<file path="src/rtl/beagleg_fifo_pkg.sv">
// Shared record-format definitions for the beagleg byte/record fifos.
// The byte-to-record fifo and the record serializer both import this
// package so that both ends agree on word width and words per record.
package beagleg_fifo_pkg;

  // Default bits per word of a record.
  localparam int DefaultWordSize    = 8;
  // Default number of words in one record.
  localparam int DefaultRecordWords = 16;

  // Width of a whole record in bits.
  function automatic int record_bits(input int word_size, input int record_words);
    return word_size * record_words;
  endfunction

endpackage : beagleg_fifo_pkg

</file>
<file path="src/rtl/record_serializer_if.sv">
// Handshake bundle between a record producer / word consumer and the
// record serializer.
//   write_en  - offer one record (taken when full=0)
//   data_in   - record; word k occupies bits [(k+1)*WordSize-1 : k*WordSize]
//   full      - Depth records are buffered
//   read_en   - consume the current head word (taken when empty=0)
//   data_out  - current head word (0 while empty)
//   last      - data_out is the final word of its record
//   empty     - no word available
//   size      - number of unread words
// The master modport is the user side, the slave modport the serializer.
interface record_serializer_if
  import beagleg_fifo_pkg::*;
#(
  parameter int WordSize    = DefaultWordSize,
  parameter int RecordWords = DefaultRecordWords,
  parameter int Depth       = 8
) ();

  localparam int RecordSizeBits = record_bits(WordSize, RecordWords);
  localparam int StoragePosSize = $clog2(Depth * RecordWords);

  logic                      write_en;
  logic [RecordSizeBits-1:0] data_in;
  logic                      full;
  logic                      read_en;
  logic [WordSize-1:0]       data_out;
  logic                      last;
  logic                      empty;
  logic [StoragePosSize:0]   size;

  modport master (
    output write_en, data_in, read_en,
    input  full, data_out, last, empty, size
  );

  modport slave (
    input  write_en, data_in, read_en,
    output full, data_out, last, empty, size
  );

endinterface : record_serializer_if

</file>
<file path="src/rtl/record_word_mux.sv">
// Selects one word out of a record and flags the final word.
//   record - whole record, word k at bits [(k+1)*WordSize-1 : k*WordSize]
//   index  - word position inside the record
//   valid  - record is meaningful; when low both outputs are forced to 0
//   word   - selected word
//   last   - index points at word RecordWords-1
module record_word_mux
  import beagleg_fifo_pkg::*;
#(
  parameter int WordSize    = DefaultWordSize,
  parameter int RecordWords = DefaultRecordWords
) (
  input  logic [WordSize*RecordWords-1:0]  record,
  input  logic [$clog2(RecordWords)-1:0]   index,
  input  logic                             valid,
  output logic [WordSize-1:0]              word,
  output logic                             last
);

  localparam int RecordPosSize = $clog2(RecordWords);

  always_comb begin
    // NOTE: every output gets a default before any condition so no path
    // leaves it unassigned, which would otherwise infer a latch.
    word = '0;
    last = 1'b0;
    if (valid) begin
      word = record[int'(index) * WordSize +: WordSize];
      last = (index == RecordPosSize'(RecordWords - 1));
    end
  end

endmodule : record_word_mux

</file>
<file path="src/rtl/record_serializer.sv">
// Record-in / word-out fifo. Whole records are written in one cycle and
// read back one word at a time, lowest word first, with first-word
// fall-through on the output.
//   clk   - single clock, all state changes on its rising edge
//   rst_n - asynchronous active-low reset of pointers and word index
//   bus   - record_serializer_if slave modport (write_en, data_in, full,
//           read_en, data_out, last, empty, size)
// Record pointers carry one extra bit so that equal addresses can be told
// apart as either empty (same lap) or full (one lap apart).
module record_serializer
  import beagleg_fifo_pkg::*;
#(
  parameter int WordSize    = DefaultWordSize,
  parameter int RecordWords = DefaultRecordWords,
  parameter int Depth       = 8
) (
  input  logic               clk,
  input  logic               rst_n,
  record_serializer_if.slave bus
);

  localparam int RecordSizeBits = record_bits(WordSize, RecordWords);
  localparam int StorageSize    = Depth * RecordWords;
  localparam int StoragePosSize = $clog2(StorageSize);
  localparam int RecordPosSize  = $clog2(RecordWords);
  localparam int AddrSize       = $clog2(Depth);
  localparam int PtrSize        = AddrSize + 1;
  localparam int SizeBits       = StoragePosSize + 1;

  logic [RecordSizeBits-1:0] storage [Depth];

  logic [PtrSize-1:0]        write_ptr;
  logic [PtrSize-1:0]        read_ptr;
  logic [PtrSize-1:0]        ptr_diff;
  logic [RecordPosSize-1:0]  word_index;

  logic                      empty_int;
  logic                      full_int;
  logic                      write_fire;
  logic                      read_fire;
  logic [RecordSizeBits-1:0] head_record;
  logic [WordSize-1:0]       head_word;
  logic                      head_last;

  // Modular difference: number of records holding at least one unread word.
  assign ptr_diff  = write_ptr - read_ptr;
  assign empty_int = (write_ptr == read_ptr);
  assign full_int  = (ptr_diff == PtrSize'(Depth));

  // Both handshakes look only at registered state, so a read that frees
  // the last slot cannot admit a write in the same cycle, and a record
  // written into an empty buffer shows up one cycle later.
  assign write_fire = bus.write_en && !full_int;
  assign read_fire  = bus.read_en && !empty_int;

  // Storage holds data only; validity is tracked by the pointers.
  // NOTE: the record array has no reset branch on purpose - its contents
  // are never observed until written, and a reset would block RAM mapping.
  always_ff @(posedge clk) begin
    if (write_fire) begin
      storage[write_ptr[AddrSize-1:0]] <= bus.data_in;
    end
  end

  // NOTE: sequential state uses non-blocking assignments so every register
  // samples the pre-edge values regardless of statement order.
  always_ff @(posedge clk or negedge rst_n) begin
    if (!rst_n) begin
      write_ptr <= '0;
    end else if (write_fire) begin
      write_ptr <= write_ptr + PtrSize'(1);
    end
  end

  // Word index walks through the head record; on its final word the
  // record is retired and the index restarts at word 0 of the next one.
  always_ff @(posedge clk or negedge rst_n) begin
    if (!rst_n) begin
      read_ptr   <= '0;
      word_index <= '0;
    end else if (read_fire) begin
      if (head_last) begin
        word_index <= '0;
        read_ptr   <= read_ptr + PtrSize'(1);
      end else begin
        word_index <= word_index + RecordPosSize'(1);
      end
    end
  end

  assign head_record = storage[read_ptr[AddrSize-1:0]];

  record_word_mux #(
    .WordSize    (WordSize),
    .RecordWords (RecordWords)
  ) u_word_mux (
    .record (head_record),
    .index  (word_index),
    .valid  (!empty_int),
    .word   (head_word),
    .last   (head_last)
  );

  assign bus.data_out = head_word;
  assign bus.last     = head_last;
  assign bus.empty    = empty_int;
  assign bus.full     = full_int;
  // Records in flight times words per record, minus words already read
  // from the head record. Concatenation multiplies by RecordWords.
  assign bus.size     = {ptr_diff, {RecordPosSize{1'b0}}} - SizeBits'(word_index);

endmodule : record_serializer
</file>
<file path="src/flat_wrapper.sv">
// flat-port wrapper written by rule: the top's interface ports become plain ports
module record_serializer_flat import beagleg_fifo_pkg::*;
#(
  parameter int WordSize    = DefaultWordSize,
  parameter int RecordWords = DefaultRecordWords,
  parameter int Depth       = 8
)
  (clk, rst_n, bus_write_en, bus_data_in, bus_read_en, bus_full, bus_data_out, bus_last, bus_empty, bus_size);
  record_serializer_if #(.WordSize(WordSize), .RecordWords(RecordWords), .Depth(Depth)) bus_i ();
  input  logic clk;
  input  logic rst_n;
  input wire logic [$bits(bus_i.write_en)-1:0] bus_write_en;
  input wire logic [$bits(bus_i.data_in)-1:0] bus_data_in;
  input wire logic [$bits(bus_i.read_en)-1:0] bus_read_en;
  output wire logic [$bits(bus_i.full)-1:0] bus_full;
  output wire logic [$bits(bus_i.data_out)-1:0] bus_data_out;
  output wire logic [$bits(bus_i.last)-1:0] bus_last;
  output wire logic [$bits(bus_i.empty)-1:0] bus_empty;
  output wire logic [$bits(bus_i.size)-1:0] bus_size;
  assign bus_i.write_en = bus_write_en;
  assign bus_i.data_in = bus_data_in;
  assign bus_i.read_en = bus_read_en;
  assign bus_full = bus_i.full;
  assign bus_data_out = bus_i.data_out;
  assign bus_last = bus_i.last;
  assign bus_empty = bus_i.empty;
  assign bus_size = bus_i.size;
  record_serializer #(.WordSize(WordSize), .RecordWords(RecordWords), .Depth(Depth)) u_core (.clk(clk), .rst_n(rst_n), .bus(bus_i));
endmodule
</file>
<file path="config.mk">
export PLATFORM = ihp-sg13g2
export DESIGN_NAME = record_serializer_flat
export DESIGN_NICKNAME = d
export VERILOG_FILES = /design/src/rtl/beagleg_fifo_pkg.sv /design/src/rtl/record_serializer_if.sv /design/src/rtl/record_word_mux.sv /design/src/rtl/record_serializer.sv /design/src/flat_wrapper.sv
export SDC_FILE = /design/constraint.sdc
export NUM_CORES = 1
export LEC_CHECK = 0
export ABC_AREA = 1
export BUFFER_PORTS_ARGS = -buffer_cell sg13g2_buf_1
export CAP_MARGIN = 0
export CELL_PAD_IN_SITES_DETAIL_PLACEMENT = 0
export CELL_PAD_IN_SITES_GLOBAL_PLACEMENT = 1
export CORE_MARGIN = 35
export CORE_UTILIZATION = 40
export CTS_CLUSTER_SIZE = 5
export DETAILED_ROUTE_END_ITERATION = 16
export HOLD_SLACK_MARGIN = 0.03
export MAX_ROUTING_LAYER = Metal4
export PLACE_DENSITY_LB_ADDON = 0.25
export SETUP_SLACK_MARGIN = 0.15
export SLEW_MARGIN = 20
export SYNTH_ARGS = -nofsm -noshare
export SYNTH_HDL_FRONTEND = slang
export SYNTH_SLANG_ARGS = --single-unit
</file>
<file path="constraint.sdc">
create_clock -name clk -period 1.8 [get_ports clk]
set_input_delay 0.09 -clock clk [delete_from_list [all_inputs] [get_ports clk]]
set_output_delay 0.09 -clock clk [all_outputs]
set_load 0.02 [all_outputs]
</file>
# [Word-level counts from Yosys, hierarchy flattened]
# Memories as Yosys holds them, arrays and structs flattened.
# Index checks and enable logic that the tools add are counted.
[totals] mem_bits_rw=1024 out_inout_bits=19 wordCells=23 memories=1 register_bits=12
[op_classes] shifts=1 eq_ne=3 mux=5 addsub=5 reduce_logical=5
[mem_list] memory="u_core.storage" depth=8 width=128 rd=1 rd_clocked_by_memory_dff=0 wr=1 line="record_serializer.sv:30" rtl="logic [RecordSizeBits-1:0] storage [Depth];"
[op_table] cell="variable part select 128 x 8 -> 8 bit" count=1
[op_table] cell="adder 4 x 1 -> 4 bit (second input constant)" count=3
[op_table] cell="== test 4 bit (second input constant)" count=2
[op_table] cell="2-to-1 mux 8 bit" count=1
[op_table] cell="subtractor 8 x 4 -> 8 bit" count=1
[op_table] cell="== test 4 bit" count=1
[op_table] cell="2-to-1 mux 4 bit" count=1
[op_table] cell="subtractor 4 bit" count=1
[op_table] cell="2-to-1 mux 1 bit" count=3
[op_table] cell="logical AND 1 bit" count=2
[op_table] cell="zero test 1 bit" count=2
[op_table] cell="AND reduction 2 bit" count=1

# [Depth between registers and ports, before layout]
[logic_depth] depth_word=6 ltp_mapped=17

# [Hierarchy]
# Synthesis repeated with hierarchy kept, for this count alone.
[hier_totals] hier_cells=6269 hier_area_um2=101691.3
[by_module_without_submodules] mod="record_serializer" n_inst=1 area_per_inst_um2=98182.3 seq_area_each_um2=50752.4 cells_per_inst=5864
[by_module_without_submodules] mod="record_word_mux" n_inst=1 area_per_inst_um2=3509.0 seq_area_each_um2=0.0 cells_per_inst=405

# [Worst setup path before layout]
# Ideal clock, no wire load.
[synth_timing] path_type="flip-flop to flip-flop" start="register u_core.read_ptr[1]" end="memory u_core.storage[7][115] in the netlist's numbering" setup_slack_ns=0.305 stages_incl_launch_ff=16 arrival_ns=1.378 required_time_ns=1.684 setup_time_ns=0.116 cell_sequence="dfrbpq_1 > buf_16 > xnor2_1 > a21oi_2 > nand2_2 > nand2_2 > xnor2_1 > nand2_2 > nand3_1 > buf_4 > nor2_2 > buf_8 > buf_16 > buf_16 > nand2_2 > nand2_1"
[synth_via] elab_chain_cells=6
[synth_rtl] element="from (decl)" line="record_serializer.sv:33" rtl="logic [PtrSize-1:0] read_ptr;"
[synth_rtl] element="from (signal assigned)" line="record_serializer.sv:84" rtl="read_ptr <= read_ptr + PtrSize'(1);"
[synth_rtl] element="subtractor 4 bit" line="record_serializer.sv:46" rtl="assign ptr_diff = write_ptr - read_ptr;"
[synth_rtl] element="== test 4 bit" line="record_serializer.sv:48" rtl="assign full_int = (ptr_diff == PtrSize'(Depth));"
[synth_rtl] element="zero test 1 bit" line="record_serializer.sv:53" rtl="assign write_fire = bus.write_en && !full_int;"
[synth_rtl] element="logical AND 1 bit" line="record_serializer.sv:53"
[synth_rtl] element="2-to-1 mux 1 bit" line="record_serializer.sv:60" rtl="if (write_fire) begin"
[synth_rtl] element="2-to-1 mux 1 bit (implied by the code)" line="record_serializer.sv:61" rtl="storage[write_ptr[AddrSize-1:0]] <= bus.data_in;"
[synth_rtl] element="to (decl)" line="record_serializer.sv:30"
# No other way between the ends.

# [Worst setup path after layout]
[layout_timing] start="register u_core.read_ptr[1]" end="output bus_data_out[7]"
[layout_via] elab_chain_cells=3 elab_cells_between_ends=4
[layout_rtl] element="memory read (8 x 128 bit)"
[layout_rtl] element="variable part select 128 x 8 -> 8 bit" line="record_word_mux.sv:28" rtl="word = record[int'(index) * WordSize +: WordSize];"
[layout_rtl] element="2-to-1 mux 8 bit *" line="record_word_mux.sv:27" rtl="if (valid) begin"
[layout_rtl] element="to (decl)" line="flat_wrapper.sv:16" rtl="output wire logic [$bits(bus_i.data_out)-1:0] bus_data_out;"
# Every way passes the cells marked *; elsewhere a longest branch is shown, timed or not.

==> results.py <==
metrics = {
    "synth": {
        "syn-cell-area_um2": 103700,
        "synth_compound_area_frac": 0.03223,
        "ys_types": 27,
        "yosysTopAreaCell": "dfrbpq_1",
        "synth_ff_type": "dfrbpq_1",
        "yosys.area.top_type_share": 0.4894,
        "yosys-mux-area-fraction": 0,
        "synth_comb_area_leader": "simple AND/OR/NAND/NOR gates",
        "syn_inst": 6729,
        "synth_xor_area_frac": 0.002379,
        "yosysWarnings": 1,
        "avgSynthCellArea_um2": 15.41,
        "synth_common_cells": "nand2_1 (2,784), dfrbpq_1 (1,036), nand2_2 (684), nand3_1 (481), nand2b_1 (376)",
        "ys_seq_area_frac": 0.4894,
        "synth-seq-cells": 1036,
        "synth_area_leaders": "dfrbpq_1 (49%), nand2_1 (19%), nand2_2 (7.2%)",
        "synth.most_common_cell": "nand2_1",
        "synth-simple-area-share": 0.3673,
    },
    "sta": {
        "setup-violations-final": 1029,
        "max_freq_ghz": 0.4376,
        "period_needed_ps": 2285,
        "setup_slack_ps": -485.1,
        "worst_pin_slew_ps": 448.2,
        "rsz0062_at_grt": "yes",
        "slew_viol_final": 0,
        "hold_viol_final": 0,
        "holdWs_ps": 283.7,
        "relSlewSlack": 0.8212,
        "fin_skew_ps": 13.70,
        "fin_crit_sh": 1.269,
        "drv_fanout": 1,
    },
    "clock_network": {
        "cts_tree": "done",
        "cts_buffers": 257,
        "clock_latency_ps": 450,
        "cts.sinks": 1036,
        "root_buffer": "buf_16",
        "htree_levels": 5,
        "clkTransAtPathRegs_ps": 20,
        "cts_buffer_depth": 4,
    },
    "floorplan": {
        "core.rowCount": 133,
        "coreArea_um2": 255800,
        "die_area_um2": 335500,
        "die-height_um": 579.2,
        "start_util": 0.4054,
        "tap_cells": 0,
        "die_w_um": 579.2,
        "ioPinCount": 151,
    },
    "worst_setup_path": {
        "cp.required_ps": 1710,
        "rr_worst_depth": 20,
        "rrSetupSlack_ps": -160,
        "worstReg2RegStart": "u_core.read_ptr[1]$_DFFE_PN0P_",
        "cp_data_arrival_time_ps": 2200,
        "timing.rr.end": "u_core.storage[2][61]$_DFFE_PP_",
        "crit_fanout": 8,
        "crit_type": "flip-flop to output pin",
        "critPathCaptureType": "output pin",
        "start_kind": "flip-flop",
    },
    "drt": {
        "via_per_inst": 5.411,
        "via_count": 47810,
        "drc": 0,
        "drtAntennaViolNets": 0,
        "wl_per_cell_um": 30.59,
        "first_iter_violations": 2281,
        "wirelength_mm": 270.3,
        "drt_first_pass_iters": 5,
    },
    "run": {
        "drv_cap": 0,
    },
    "run_status": {
        "failed_checks": "max-fanout violations, negative setup slack",
        "status": "finished with violations",
    },
    "power": {
        "max-vdd-ir-drop_mv": 34.53,
        "clock_power_share": 0.248,
        "power_frac_seq": 0.397,
        "p_leak_nw": 8378,
        "p_switching_w": 0.03480,
        "swShare": 0.2782,
        "pwr-share-comb": 0.355,
        "p_per_area_nw_per_um2": 877.1,
        "internal_power_w": 0.09030,
    },
    "min_path": {
        "min_delay_path_depth": 2,
        "holdCritStartpoint": "u_core.storage[1][30]$_DFFE_PP_",
        "hold_path_class": "flip-flop to flip-flop",
        "min_to": "u_core.storage[1][30]$_DFFE_PP_",
    },
    "global_route": {
        "grt_antenna_before_repair": 3,
        "grt_max_degree": 17,
        "grt_pass1_vias": 50298,
        "grt_pass1_wl_mm": 392.9,
        "overflow": 0,
        "track_usage": 0.1397,
    },
    "layout": {
        "layout-drive-gt1-share": 0.2679,
        "utilization": 0.5576,
        "area_growth_pct": 37.54,
        "nNetsFinal": 8947,
        "stdcell_area_um2": 142600,
    },
    "placed_design": {
        "dp_hpwl_mm": 203.7,
        "place.gp.congestion": 0.5913,
        "port_buffers": 150,
        "placed_area_um2": 116900,
    },
}
## power by group through the flow
stage	Combinational, W	Clock (W)	Sequential, W
6_report	0.0444	0.0311	0.0496
5_1_grt	0.0482	0.0322	0.0503
4_1_cts	0.0430	0.0312	0.0496
3_5_place_dp	0.0367	0	0.0496
3_3_place_gp	0.0363	0	0.0495
2_1_floorplan	0.0227	0	0.0481
## registers in the layout (all words and copies together), names as in the netlist
register,flops
u_core.read_ptr,4
u_core.write_ptr,4
u_core.storage,1024
u_core.word_index,4
## layout make-up
cell class / count / area [um2]
clock inverter: 1 / 5.443
clock buffer: 274 / 12410
sequential: 1036 / 50770
tie: 1024 / 7432
fill: 13775 / 113200
inverter: 105 / 627.8
multi-input combinational: 5012 / 43700
antenna: 4 / 21.77
timing repair buffer: 1379 / 27680
## stage by stage
| step | worst slack (ps) | std cells | TNS, ps | power, W |
|---|---|---|---|---|
| after floorplan | 305.4 | 7752 | 0 | 0.07072 |
| after global routing | -698.9 | 8834 | -198860 | 0.1307 |
| after detailed placement | -462.5 | 8297 | -102860 | 0.08629 |
| after CTS | -597.1 | 8806 | -26650 | 0.1237 |
| final | -485.1 | 8835 | -102410 | 0.1251 |
| after global placement | -484.0 | 8297 | -87520 | 0.08580 |
## what timing repair did
action / 4_1_cts / 5_1_grt
gates resized for setup: 976 / 252
setup endpoints to repair: 1053 / 1046
setup buffers: 103 / 25
endpoints found under the hold margin: 1037 / 0
hold buffers: 131 / 0
pin swaps: 161 / 62
## cells by family (layout without fill, tap and decap cells)
kind of cell | Yosys count | in the layout
and+or+nand+nor | 4636 | 4636
DFF | 1036 | 1036
buffers and inverters | 680 | 1759
AOI/OAI and AO/OA | 359 | 359
xor gates and xnor gates | 17 | 17
other | 1 | 1028
## layer usage
metal,track usage,part of all wire,wire [um],vias to the layer above
Metal5,-,0,0,-
Metal1,-,-,-,24920
Metal2,0.2399,0.52,140000,21953
Metal4,0.004471,0.035,9408,0
Metal3,0.1681,0.45,120900,937
## worst max-delay path by stage
stage	slack (ps)	cells past startpoint	start	endpoint
2_1_floorplan	310	15	u_core.read_ptr[1]$_DFFE_PN0P_	u_core.storage[7][115]$_DFFE_PP_
3_3_place_gp	-480	15	u_core.read_ptr[0]$_DFFE_PN0P_	bus_data_out[4]
3_5_place_dp	-460	15	u_core.read_ptr[0]$_DFFE_PN0P_	bus_data_out[4]
4_1_cts	-600	17	u_core.read_ptr[1]$_DFFE_PN0P_	bus_data_out[2]
5_1_grt	-700	17	u_core.read_ptr[1]$_DFFE_PN0P_	bus_data_out[2]
6_report	-490	14	u_core.read_ptr[1]$_DFFE_PN0P_	bus_data_out[7]
## worst max-delay path: stages, from the launching register on
cell      delay (ps)
dfrbpq_2         220
buf_1            100
buf_8            100
nand2_2           50
buf_4            110
buf_4            110
nor2b_1           40
nor3_1           100
a21oi_1          140
a21oi_2          110
nand3_1          230
a21oi_2          160
nor2_2           110
buf_2            100
buf_8             80
## cell usage in the layout, fill, tap and decap left out, drive strengths merged
master,count
antennanp,4
and2,3
dlygate4sd3,131
dfrbpq,1036
a22oi,32
a21o,5
nand3,481
xnor2,17
nor2b,127
nand2b,376
buf,1522
nand2,3468
inv,106
tiehi,1024
nor3,37
o21ai,41
a21oi,280
nand3b,9
a221oi,1
nand4,8
nor2,127
Note: power is estimated with default switching activity, not from simulation.
